===== config.mk =====
export PLATFORM = ihp-sg13g2
export DESIGN_NAME = button_press_classifier
export DESIGN_NICKNAME = d
export VERILOG_FILES = /design/src/rtl/button_press_classifier.sv
export SDC_FILE = /design/constraint.sdc
export NUM_CORES = 1
export LEC_CHECK = 0
export BUFFER_PORTS_ARGS = -buffer_cell sg13g2_buf_2
export CELL_PAD_IN_SITES_DETAIL_PLACEMENT = 0
export CELL_PAD_IN_SITES_GLOBAL_PLACEMENT = 2
export CORE_ASPECT_RATIO = 0.6
export CORE_MARGIN = 20
export CORE_UTILIZATION = 46
export DETAILED_ROUTE_END_ITERATION = 12
export GPL_TIMING_DRIVEN = 0
export PLACE_DENSITY_LB_ADDON = 0.3
export SETUP_SLACK_MARGIN = 0.3
export SYNTH_ARGS = -nofsm -noshare
export SYNTH_HDL_FRONTEND = slang
export SYNTH_SLANG_ARGS = --single-unit

===== constraint.sdc =====
create_clock -name clk -period 2.1 [get_ports clk]
set_clock_uncertainty 0.05 [all_clocks]
set_input_delay 0.525 -clock clk [delete_from_list [all_inputs] [get_ports clk]]
set_output_delay 0.525 -clock clk [all_outputs]
set_load 0.1 [all_outputs]

===== src/rtl/button_press_classifier.sv =====
// Push-button front end: 2-flop synchronizer, counter debouncer and press-duration classifier.
// Optional auto-repeat stream for held buttons is enabled by defining BTN_AUTOREPEAT_EN.
module button_press_classifier #(
  parameter int DEBOUNCE_CYCLES = 100000,
  parameter int LONG_CYCLES     = 1500000,
  parameter int REPEAT_CYCLES   = 250000
) (
  input  logic clk,
  input  logic rst_n,
  input  logic btn_raw,
  output logic btn_level,
  output logic short_pulse,
  output logic long_pulse,
  output logic repeat_pulse
);

  localparam int DB_W   = $clog2(DEBOUNCE_CYCLES + 1);
  localparam int HOLD_W = $clog2(LONG_CYCLES);
  localparam logic [DB_W-1:0]   DB_LAST   = DB_W'(DEBOUNCE_CYCLES - 1);
  localparam logic [HOLD_W-1:0] HOLD_LAST = HOLD_W'(LONG_CYCLES - 1);

  typedef enum logic [1:0] {
    IDLE    = 2'd0,
    PRESSED = 2'd1,
    HELD    = 2'd2
  } state_t;

  state_t              state;
  state_t              next_state;
  logic                s1;
  logic                s2;
  logic [DB_W-1:0]     db_cnt;
  logic [HOLD_W-1:0]   hold_cnt;
  logic                toggle;
  logic                rise;
  logic                fall;
  logic                short_d;
  logic                short_pend;
  logic                long_d;
  logic                repeat_d;

  // Two-flop synchronizer for the asynchronous button input
  always_ff @(posedge clk or negedge rst_n) begin
    if (!rst_n) begin
      s1 <= 1'b0;
      s2 <= 1'b0;
    end else begin
      s1 <= btn_raw;
      s2 <= s1;
    end
  end

  // Debouncer: a level change is accepted only after it stays stable long enough
  always_ff @(posedge clk or negedge rst_n) begin
    if (!rst_n) begin
      db_cnt    <= '0;
      btn_level <= 1'b0;
    end else if (s2 == btn_level) begin
      db_cnt <= '0;
    end else if (db_cnt == DB_LAST) begin
      db_cnt    <= '0;
      btn_level <= ~btn_level;
    end else begin
      db_cnt <= db_cnt + DB_W'(1);
    end
  end

  // Strobes mark the cycle whose clock edge commits the new debounced level
  assign toggle = (s2 != btn_level) && (db_cnt == DB_LAST);
  assign rise   = toggle && s2;
  assign fall   = toggle && !s2;

  // FSM state register
  always_ff @(posedge clk or negedge rst_n) begin
    if (!rst_n) begin
      state <= IDLE;
    end else begin
      state <= next_state;
    end
  end

  // FSM next-state logic; a release on the threshold cycle beats the long classification
  always_comb begin
    next_state = state;
    case (state)
      IDLE: begin
        if (rise) next_state = PRESSED;
        else      next_state = IDLE;
      end
      PRESSED: begin
        if (fall)                       next_state = IDLE;
        else if (hold_cnt == HOLD_LAST) next_state = HELD;
        else                            next_state = PRESSED;
      end
      HELD: begin
        if (fall) next_state = IDLE;
        else      next_state = HELD;
      end
      default: next_state = IDLE;
    endcase
  end

  // Hold-time counter, only running while the press is still unclassified
  always_ff @(posedge clk or negedge rst_n) begin
    if (!rst_n) begin
      hold_cnt <= '0;
    end else if ((state == PRESSED) && (next_state == PRESSED)) begin
      hold_cnt <= hold_cnt + HOLD_W'(1);
    end else begin
      hold_cnt <= '0;
    end
  end

`ifdef BTN_AUTOREPEAT_EN
  localparam int REP_W = $clog2(REPEAT_CYCLES);
  localparam logic [REP_W-1:0] REP_LAST = REP_W'(REPEAT_CYCLES - 1);
  logic [REP_W-1:0] rep_cnt;

  // Auto-repeat period counter, wrapping on every repeat while held
  always_ff @(posedge clk or negedge rst_n) begin
    if (!rst_n) begin
      rep_cnt <= '0;
    end else if ((state == HELD) && !fall) begin
      if (rep_cnt == REP_LAST) rep_cnt <= '0;
      else                     rep_cnt <= rep_cnt + REP_W'(1);
    end else begin
      rep_cnt <= '0;
    end
  end
`endif

  // FSM output decode, feeding the registered pulse outputs
  always_comb begin
    short_d  = 1'b0;
    long_d   = 1'b0;
    repeat_d = 1'b0;
    case (state)
      PRESSED: begin
        if (fall) begin
          short_d = 1'b1;
        end else if (hold_cnt == HOLD_LAST) begin
          long_d = 1'b1;
        end else begin
          short_d = 1'b0;
        end
      end
      HELD: begin
`ifdef BTN_AUTOREPEAT_EN
        if (!fall && (rep_cnt == REP_LAST)) repeat_d = 1'b1;
        else                                repeat_d = 1'b0;
`else
        repeat_d = 1'b0;
`endif
      end
      default: begin
        short_d  = 1'b0;
        long_d   = 1'b0;
        repeat_d = 1'b0;
      end
    endcase
  end

  // Registered pulses; the short report lands one cycle after the debounced level drops
  always_ff @(posedge clk or negedge rst_n) begin
    if (!rst_n) begin
      short_pend   <= 1'b0;
      short_pulse  <= 1'b0;
      long_pulse   <= 1'b0;
      repeat_pulse <= 1'b0;
    end else begin
      short_pend   <= short_d;
      short_pulse  <= short_pend;
      long_pulse   <= long_d;
      repeat_pulse <= repeat_d;
    end
  end

endmodule


==> flow_results.org, run 1 <==
** Outcome
- The flow ran to the end, and the final reports show no timing, DRC or antenna violations.

** Die
- The design received a total of 0 well taps at floorplan.
- Initial Utilization :: approximately 50%
- The floorplan step set the die height to 111.9 um.
- The total area inside the core boundary comes to around 8100 um^2.
- The initialized floorplan defines 18 standard-cell rows.
- Ports placed on the boundary :: 7
- Horizontal die dimension :: 159.8 um
- The die covers 17880 um^2.

** CTS
- Clock tree synthesis found a total of 46 sinks.
- The clock reaches the later pin of the worst-skew pair after 0.23 ns.
- The number of hold buffers added after CTS was 0.
- TritonCTS built the clock tree.
- TritonCTS buffer count :: 9
- Clock-pin slew was measured on the worst setup and hold paths at 0.04 ns.
- The clock passes through at most 2 buffers.
- The tree is rooted in a buf_4.
- The clock tree synthesis step divided the H-tree into 3 levels.

** Power and ir drop
- Post-layout power :: 1566 uW
- In this run the static leakage power is 0.2576 uW.
- Power spread over the standard cell area amounts to 366.9 nW/um^2.
- IR Drop Worst-Case VDD :: roughly 0.0053 V

** Layout
- In the layout the commonest cells are dfrbpq_1, nor2_1, xor2_1.
- The post-route netlist has 10.16% of its cells at a drive strength greater than 1.
- Net count of the finished layout :: 249
- The register with the most flip-flops in the layout has 21 of them.
- Counting the fill cells in the layout gives 453.
- Most common cell after layout, fill and taps aside :: dfrbpq_1
- For this run, the number of standard cells in the final layout without fillers is roughly 250.
- Final cell utilization of the core :: 52.48%
- Most flops, register :: hold_cnt
- In the final layout, the registers with the most flip-flops are hold_cnt (21), db_cnt (17), state (2).
- Area growth, synth to finish :: 7.742%
- The number of antenna diodes in the final layout is 0.

** Synthesis
- Count of state elements after synthesis :: 46
- Post-synth top area share :: 56.89%
- After synthesis, the cell types taking the most area are dfrbpq_1, nor2_1, xor2_1.
- Synthesis produced 216 cells.
- Cell Area, Synth :: 3961 um^2
- Sequential element share of the synthesized area :: 56.89%
- The synthesized design spends more area on one cell type than any other, namely dfrbpq_1.
- A synthesized cell averages 18.34 um^2.
- Counting every net in the synthesized netlist gives 219.
- Count of warnings emitted by yosys :: 1
- Number of different library cells in the post-synthesis netlist :: 26

** Critical path
- Element type at the critical path end :: flip-flop
- Cell depth of the worst flop-to-flop path :: 10
- STA classifies the critical path startpoint as a flip-flop.
- Worst Path Required :: 2.16 ns
- The slowest stage of the critical path belongs to the cell dfrbpq_1.
- Delay of the slowest cell on the worst path :: about 0.24 ns
- In this run the worst path has a maximum fanout of 8.
- Data arrival time of the critical path :: 1.73 ns
- By startpoint and endpoint, the worst setup path is classified as flip-flop to flip-flop.
- The critical path goes through nand4_1 -> buf_1 -> nor2_2 -> nand4_1 -> nand3_1 -> buf_8 -> buf_2 -> buf_8 -> buf_2 -> nor2_1.

** Global routing
- Entering global routing, the biggest net connects 9 pins.
- Wire length of the first global-routing pass :: 10020 um
- Overall routing resource usage :: 5.024%
- Remaining global-route overflow :: 0
- The via count of the first global-routing pass came to 1725.
- Initial antenna violation count :: 0

** Detailed routing
- Detailed-routing iteration count for the pre-antenna-repair pass :: 4
- After detailed routing, the number of vias per cell comes to 6.232.
- After detailed routing, the Metal4 layer carries 76 um of wire.
- The final layout contains routed wiring with a total length of slightly above 6000 um.
- Post-detailed-route count of antenna-violating nets :: 0
- Metal2 WL :: 2922 um
- Summing over every cut layer, the via total after detailed routing is 1533.
- Detailed-route DRC error count :: 0
- After detailed routing, the average wire length per cell comes to 24.58 um.
- Highest routed layer :: Metal4
- After the first detailed-routing iteration, the DRC count stood at 64.
- Metal3 layer wire length in the routed design :: 3048 um

** Timing
- Endpoints failing hold :: 0
- In this run the tightest slew margin relative to its limit is approximately 84%.
- The smallest clock period supported by the final layout is computed as approximately 1.7 ns.
- The max-fanout violation count is 0.
- Number of pins exceeding their max-slew limit in the final report :: 0
- Setup slack of the critical path after layout :: 0.4310 ns
- Maximum clock rate :: 599.2 MHz
- For the pin with the worst max-slew slack, the measured transition is 0.4097 ns.
- Final critical-path share of the clock period :: between 70% and 80%
- Unrepaired setup endpoints after global routing :: no
- Setup violations remaining at the end of the flow were counted as 0.
- For the final routed database, the setup TNS stands at 0 ns.

** Run
- Max Cap Violations :: 0

** Hold path
- The worst hold path belongs to the class flip-flop to flip-flop.
- The worst hold path was traced through 0 stages.

** Place
- Port bufs :: 5
- Timing analysis after detailed placement gives a worst setup slack of 0.09587 ns.
- After legalization and detailed placement, the total HPWL measured around 4500 um.
- The congestion estimate from routability-driven global placement came to 0.4662.
- Counting tap cells, the placed design contains a total of 232 instances.
-- Yosys cell counts, drive strengths merged --
| cell type | n |
|---|---|
| or4 | 1 |
| or2 | 1 |
| nor4 | 6 |
| nand2b | 6 |
| and3 | 1 |
| o21ai | 1 |
| dfrbpq | 46 |
| a21o | 1 |
| nor3 | 3 |
| nor2b | 3 |
| nand4 | 12 |
| xnor2 | 16 |
| and4 | 1 |
| a21oi | 1 |
| inv | 7 |
| xor2 | 21 |
| a22oi | 1 |
| buf | 6 |
| nand2 | 14 |
| nor2 | 46 |
| and2 | 6 |
| nand3 | 15 |
| tielo | 1 |
-- layout make-up --
class / count / area [um^2] / share of cell area, %
Buffer: 6 / 76.20 / 1.786
Clock buffer: 9 / 130.6 / 3.061
Clock inverter: 2 / 10.89 / 0.2551
Inverter: 7 / 38.10 / 0.8929
Multi-Input combinational cell: 156 / 1600 / 37.50
Sequential cell: 46 / 2253 / 52.81
Tie cell: 1 / 7.258 / 0.1701
Timing Repair Buffer: 19 / 150.6 / 3.529
-- worst max-delay path, delay by kind of cell, from the launching register on --
family / cells / cell delay (ns)
DFF: 1 / 0.24
buffers and inverters: 5 / 0.64
and+or+nand+nor: 5 / 0.63
-- power breakdown --
group	total, uW	switching [uW]	internal (uW)
registers	1190	4.08	1190
logic	28.8	21.5	7.28
clock network	347	186	160
total	1570	212	1350
-- through the flow --
step	area, um^2	hold WS (ns)
finish	4267	0.1450
global route	4267	0.1555
CTS	4258	0.1436
detailed placement	4086	0.1342
global placement	4006	0.1373
floorplan	3961	0.1336
-- path summary, 6_finish.rpt --
kind | endpoint | slack, ns | from
max | hold_cnt[16] | 0.43 | db_cnt[0]
min | s2 | 0.15 | s1
max reg2reg | hold_cnt[16] | 0.43 | db_cnt[0]
min reg2reg | s2 | 0.15 | s1
max in group asynchronous | db_cnt[3] | 0.94 | rst_n
min in group asynchronous | hold_cnt[18] | 0.69 | rst_n
-- layer usage --
metal / up-vias / track usage [%]
Metal5: - / 0
Metal4: 0 / 0
Metal3: 14 / 8.956
Metal2: 714 / 11.45
Metal1: 805 / -
-- cells by family (layout without fill, tap and decap cells) --
logic type	count (synthesis)	count (layout)	share of synthesized area, %
compound gates	4	4	1.053
xor+xnor	37	37	13.56
buf+inv	13	43	2.886
flops	46	46	56.89
other cells	1	1	0.1832
simple gates	115	115	25.42
-- what timing repair did --
action	4_1_cts	5_1_grt
pin swaps	3	0
endpoints found under the setup margin	8	8
gates resized for setup	3	1
setup buffers	2	1
No activity file was read; power rests on OpenSTA's default activity.
==> run 2: changes to the inputs <==
CORE_UTILIZATION = 42   (was 46)
clock period = 1.6 ns   (was 2.1 ns; I/O delays follow)
==> flow_results.org, run 2 (synthesized netlist as in run 1, its figures left out) <==
** Detailed routing
- The Metal4 routed wirelength is 180 um (+140%).
- The total routed wirelength was 7149 um (+18%).
- Via-per-instance ratio :: 5.831 (-6.4%)
- The count of routing violations after the opening detailed-route iteration came to 61 (-4.7%).
- Metal2 WL :: 3797 um (+30%)
- The average detailed-routed wire length per instance is 24.23 um (-1.4%).
- The number of iterations in the first detailed-routing pass was 4 (unchanged).
- Post-detailed-route count of antenna-violating nets :: 0 (unchanged)
- Total number of vias :: 1720 (+12%)
- The Metal3 wire length was 3171 um (+4.0%).
- The total DRC errors in the routed layout is 0 (unchanged).

** Timing
- Setup slack of the critical path after layout :: 0.1099 ns (-0.3211 ns)
- Worst-case headroom to the max-slew limit :: 90.25% (+6.6 points)
- The shortest clock period the worst path allows after layout came to 1.490 ns (-0.1789 ns).
- The hold violation total from the final report came to 0 (unchanged).
- The final number of setup-violating endpoints came to 0 (unchanged).
- Number of pins exceeding their max-slew limit in the final report :: 0 (unchanged)
- The measured slew at the worst slew-check pin is 0.2444 ns (-0.1653 ns).
- The post-route clock period utilization came to 93.13% (+14 points).
- Maximum clock rate :: 671.1 MHz (+12%)
- Setup repair after global routing could not meet its margin everywhere.
- Number of max-fanout violations in the final report :: 0 (unchanged)

** Power and ir drop
- The static power due to leakage is 0.2789 uW (+8.2%).
- Post-layout power :: 2061 uW (+32%)
- The power density relative to cell area is 418.3 nW/um^2 (+14%).
- The peak supply drop came to 0.004358 V (-18%).

** Place
- The number of placed cells counting well taps is 232 (unchanged).
- The weighted congestion at the end of routability-driven global placement came to 0.4605 (-1.2%).
- The placement-stage cell area is 4086 um^2 (unchanged).
- The worst-case setup slack after placement is -0.4256 ns (-0.5215 ns).
- The estimated wirelength of the detail-placed design was 4637 um (+3.8%).
- The count of input and output buffers came to 5 (unchanged).

** Global routing
- Wire length of the first global-routing pass :: 10790 um (+7.7%)
- Via count of the first global-routing pass :: 1701 (-1.4%)
- Initial antenna violation count :: 0 (unchanged)
- Pin count of the biggest net entering global routing :: 9 (unchanged)
- The total global routing overflow came to 0 (unchanged).
- The total routing resource utilization after global routing was 5.015% (-0.0089 points).

** Run
- Max Cap Violations :: 0 (unchanged)

** Critical path
- Element type at the critical path end :: flip-flop
- Largest fanout on the critical path :: 4 (-4)
- Data arrival time of the critical path :: 1.55 ns (-0.18 ns)
- Class of the most critical setup path :: flip-flop to flip-flop
- CP startpoint kind :: flip-flop
- The required time reported for the critical path endpoint is 1.66 ns (-0.50 ns).

** Layout
- The area growth from synthesis to layout is 24.37%.
- The post-route cell area came to 4926 um^2 (+15%).
- Largest regs :: hold_cnt (21), db_cnt (17), state (2)
- The ratio of cells with drive above 1 in the final layout was 25.42% (+15 points).
- Most common cell after layout, fill and taps aside :: buf_1
- ANT cells :: 0 (unchanged)
- The number of flip-flops in the largest register is 21 (unchanged).
- Most flops, register :: hold_cnt
- The post-layout net count is 298 (+20%).
- The multi-input gate area in the final layout was 1707 um^2 (+6.7%).
- Final standard cell count with taps included and fillers excluded :: 295 (+20%)
- The fill cell instance count of the final layout was 475 (+4.9%).
- In the layout the commonest cells are buf_1, dfrbpq_1, nor2_1.
- The area taken by flip-flops and latches was 2284 um^2 (+1.4%).

** Die
- Full die area :: 19050 um^2 (+6.6%)
- Height of the die :: 115.2 um (+3.0%)
- Tap Cells :: 0 (unchanged)
- Horizontal die dimension :: 165.4 um (+3.5%)
- Placement row count :: 19 (+1)
- Initial Utilization :: 44.19% (-4.5 points)
- The number of ports placed on the die boundary was 7 (unchanged).
- Core area :: 8963 um^2 (+10%)

** Hold path
- Kind of path behind the tightest hold check :: flip-flop to flip-flop

** Outcome
- Run status :: finished clean

** CTS
- TritonCTS built the clock tree.
- The clock tree buffer depth is 2 (unchanged).
- Latest clock arrival within the worst-skew pair :: 0.23 ns (about the same)
- Clock transition at the registers of the reported paths :: 0.05 ns (about the same)
- CTS root buffer :: buf_4
- H-tree lvl count :: 3 (unchanged)
- The number of buffers created by CTS is 9 (unchanged).
- The clock sink count was 46 (unchanged).
[run 2: through the flow]
stage / hold slack, ns / util (%) / TNS (ns)
after CTS: 0.1543 / 51.19 / 0
final: 0.1539 / 54.96 / 0
after floorplan: 0.1336 / - / 0
after global routing: 0.1609 / 54.96 / 0
after global placement: 0.1377 / 44.70 / 0
after detailed placement: 0.1411 / 45.59 / -4.198
[run 2: path summary, 6_finish.rpt]
kind                           endpoint  startpoint  depth (start not counted)  slack (ns)
setup / recovery            hold_cnt[4]   db_cnt[9]                         12        0.11
hold / removal                       s2          s1                          0        0.15
setup reg to reg            hold_cnt[4]   db_cnt[9]                         12        0.11
hold reg to reg                      s2          s1                          0        0.15
max in group asynchronous  hold_cnt[14]       rst_n                          4        0.53
min in group asynchronous            s1       rst_n                          2        0.45
[run 2: worst max-delay path, cell delays in order, from the launching register on]
cell and delay [ns]:
dfrbpq_1 0.23, and2_2 0.15, and2_1 0.13, nand4_1 0.18, buf_1 0.12, buf_2 0.08
buf_1 0.07, buf_1 0.07, buf_1 0.06, buf_1 0.06, buf_2 0.09, nand2_2 0.06
nor2_1 0.05
[run 2: power by group]
| part | switching, uW | internal [uW] |
|---|---|---|
| registers | 3.38 | 1560 |
| clock network | 244 | 210 |
| logic | 31.2 | 10.9 |
[run 2: area by class of cell]
| type | instances | area share, % |
|---|---|---|
| inverter | 7 | 0.7735 |
| clock inverter | 2 | 0.2210 |
| timing repair buffer | 68 | 13.11 |
| sequential | 46 | 46.37 |
| clock buffer | 9 | 2.652 |
| buffer | 6 | 2.063 |
| tie | 1 | 0.1473 |
| multi-input combinational | 156 | 34.66 |
[run 2: routing by layer]
metal	share of wire, %	vias to the layer above	global-route usage, %
Metal1	-	908	-
Metal5	0	-	0
Metal2	53	768	11.84
Metal3	44	44	8.436
Metal4	2.5	0	0.09229
[run 2: what timing repair did]
item / 4_1_cts / 5_1_grt
resized for setup: 36 / 26
pin swaps: 12 / 30
cloned: 0 / 0
hold buffers: 0 / 0
setup endpoints to repair: 33 / 29
setup buffers: 29 / 23
==> run 3: changes to the inputs <==
CORE_ASPECT_RATIO = 1.5   (was 0.6)
==> flow_results.org, run 3 (synthesized netlist as in run 1, its figures left out) <==
** Outcome
- Run status :: finished clean

** Die
- Placement row count :: 30 (+11)
- Tap Cells :: 0 (unchanged)
- The initial core utilization came to 44.37% (+0.18 points).
- The die extent in y is 158.9 um (+38%).
- Horizontal die dimension :: 119.3 um (-28%)
- The core region area was 8927 um^2 (-0.40%).
- The number of ports placed on the die boundary came to 7 (unchanged).
- Full die area :: 18960 um^2 (-0.50%)

** Layout
- The top cell types in the final layout, fill and taps aside, are buf_1, nor2_1, dfrbpq_1.
- Footprint of the multi-input gates :: 1669 um^2 (-2.2%)
- The area taken by flip-flops and latches was 2288 um^2 (+0.16%).
- Area growth, synth to finish :: 20.34%
- Most common cell after layout, fill and taps aside :: buf_1
- Largest regs :: hold_cnt (21), db_cnt (17), state (2)
- The antenna cell count came to 0 (unchanged).
- The fill cell instance count of the final layout was 494 (+4.0%).
- Most flops, register :: hold_cnt
- The number of flip-flops in the largest register is 21 (unchanged).
- The ratio of cells with drive above 1 in the final layout was 22.94% (-2.5 points).
- The post-layout net count is 282 (-5.4%).
- The share of the core filled with cells came to 53.39% (-1.6 points).
- The post-route cell area came to 4766 um^2 (-3.2%).

** CTS
- TritonCTS buffer count :: 9 (unchanged)
- TritonCTS clock tree :: done
- Cts-stage hold buffer count :: 0 (unchanged)
- The clock tree buffer depth is 2 (unchanged).
- H-tree lvl count :: 3 (unchanged)
- CTS root buffer :: buf_4
- Clock transition at the registers of the reported paths :: 0.04 ns (about the same)
- The clock sink count was 46 (unchanged).
- Latest clock arrival within the worst-skew pair :: 0.23 ns (about the same)

** Global routing
- Remaining global-route overflow :: 0 (unchanged)
- The initial antenna violation count is 0 (unchanged).
- Overall routing resource usage :: 4.722% (-0.29 points)
- The via count of the first global-routing pass was 1632 (-4.1%).
- The maximum number of pins on one net before global-route repair was 9 (unchanged).
- The wire length of the first global-routing pass came to 9950 um (-7.8%).

** Detailed routing
- The count of nets left with antenna violations after detail routing is 0 (unchanged).
- The total DRC errors in the routed layout was 0 (unchanged).
- The count of routing violations after the opening detailed-route iteration is 46 (-25%).
- The number of iterations in the first detailed-routing pass was 4 (unchanged).
- Overall routed net length :: 6182 um (-14%)
- The routed via count was 1632 (-5.1%).
- The via-per-instance ratio was 5.849 (+0.33%).
- The average detailed-routed wire length per instance is 22.16 um (-8.6%).

** Timing
- Slew at the pin with the worst max-slew slack :: 0.2404 ns (-0.004009 ns)
- The fmax is 764.4 MHz (+14%).
- The relative max-transition margin came to 90.41% (+0.16 points).
- The max-slew violation count was 0 (unchanged).
- The shortest clock period the worst path allows after layout was 1.308 ns (-0.1818 ns).
- The final number of setup-violating endpoints came to 0 (unchanged).
- Setup repair after global routing could not meet its margin everywhere.
- The max-fanout violation count came to 0 (unchanged).
- The final setup TNS came to 0 ns (unchanged).
- Minimum hold slack :: 0.1459 ns (-0.008041 ns)
- The post-route clock period utilization came to 81.77% (-11 points).
- The hold violation total from the final report is 0 (unchanged).

** Place
- The count of input and output buffers is 5 (unchanged).
- HPWL after detailed placement :: 4089 um (-12%)
- Routability cong. :: 0.4687 (+1.8%)
- The placement-stage cell area was 4093 um^2 (+0.18%).

** Critical path
- The worst setup path is launched from a flip-flop.
- Worst Path Required :: 1.67 ns (about the same)
- Data arrival time of the critical path :: 1.37 ns (-0.18 ns)
- Largest fanout on the critical path :: 8 (+4)
- The critical path is of the flip-flop to flip-flop type.
- Element type at the critical path end :: flip-flop

** Run
- Max Cap Violations :: 0 (unchanged)

** Power and ir drop
- Post-layout power :: 2061 uW (about the same)
- The static power due to leakage is 0.2834 uW (+1.6%).
- The power density relative to cell area is 432.4 nW/um^2 (+3.4%).
- IR Drop Worst-Case VDD :: 0.003473 V (-20%)

** Hold path
- Kind of path behind the tightest hold check :: flip-flop to flip-flop
[run 3: cell types whose count changed in the layout (fill, tap and decap cells not counted), sizes merged]
cell / delta
buf: -16
[run 3: routing by layer]
layer | part of all wire [%] | vias to the layer above | track usage (%) | wire (um)
Metal1 | - | 874 | - | -
Metal2 | 62 | 740 | 13.47 | 3840
Metal3 | 36 | 18 | 6.252 | 2250
Metal4 | 1.5 | 0 | 0 | 91
Metal5 | 0 | - | 0 | 0
[run 3: per-stage QoR]
| stage | instances | worst slack [ns] |
|---|---|---|
| final | 279 | 0.2917 |
| after floorplan | 216 | 0.3142 |
| after global placement | 221 | 0.02855 |
| after detailed placement | 233 | -0.4890 |
| after global routing | 279 | 0.2128 |
| after CTS | 261 | 0.3006 |
[run 3: layout make-up]
cell class                 instances  share of cell area, %
timing repair buffer              52                  10.93
tie                                1                 0.1523
multi-input combinational        156                  35.02
buffer                             6                  2.132
sequential                        46                  48.00
clock buffer                       9                  2.741
inverter                           7                 0.7994
clock inverter                     2                 0.2284
[run 3: worst paths after layout]
check                           start           end  slack [ns]  cells after the start
setup / recovery            db_cnt[1]  hold_cnt[12]        0.29                     10
min in group asynchronous       rst_n   hold_cnt[7]        0.58                      3
hold reg to reg            short_pend   short_pulse        0.15                      0
max in group asynchronous       rst_n   hold_cnt[4]        0.66                      4
hold / removal             short_pend   short_pulse        0.15                      0
setup reg to reg            db_cnt[1]  hold_cnt[12]        0.29                     10
[run 3: worst max-delay path, cell delays in order (launching register included)]
cell      delay (ns)
dfrbpq_2        0.20
nand4_1         0.11
buf_2           0.11
nor2_2          0.10
nand4_1         0.19
nand3_1         0.11
buf_8           0.10
buf_16          0.07
buf_16          0.06
buf_16          0.07
nor2_2          0.03
[run 3: power by group]
part           internal (uW)  switching (uW)  total (uW)
Clock                    210             242         452
Sequential              1560            3.79        1560
Combinational           12.9            31.1        44.0
[run 3: repair_timing]
action	4_1_cts	5_1_grt
gates resized for setup	33	16
pin swaps	10	13
setup buffers	17	18
endpoints found under the setup margin	27	18
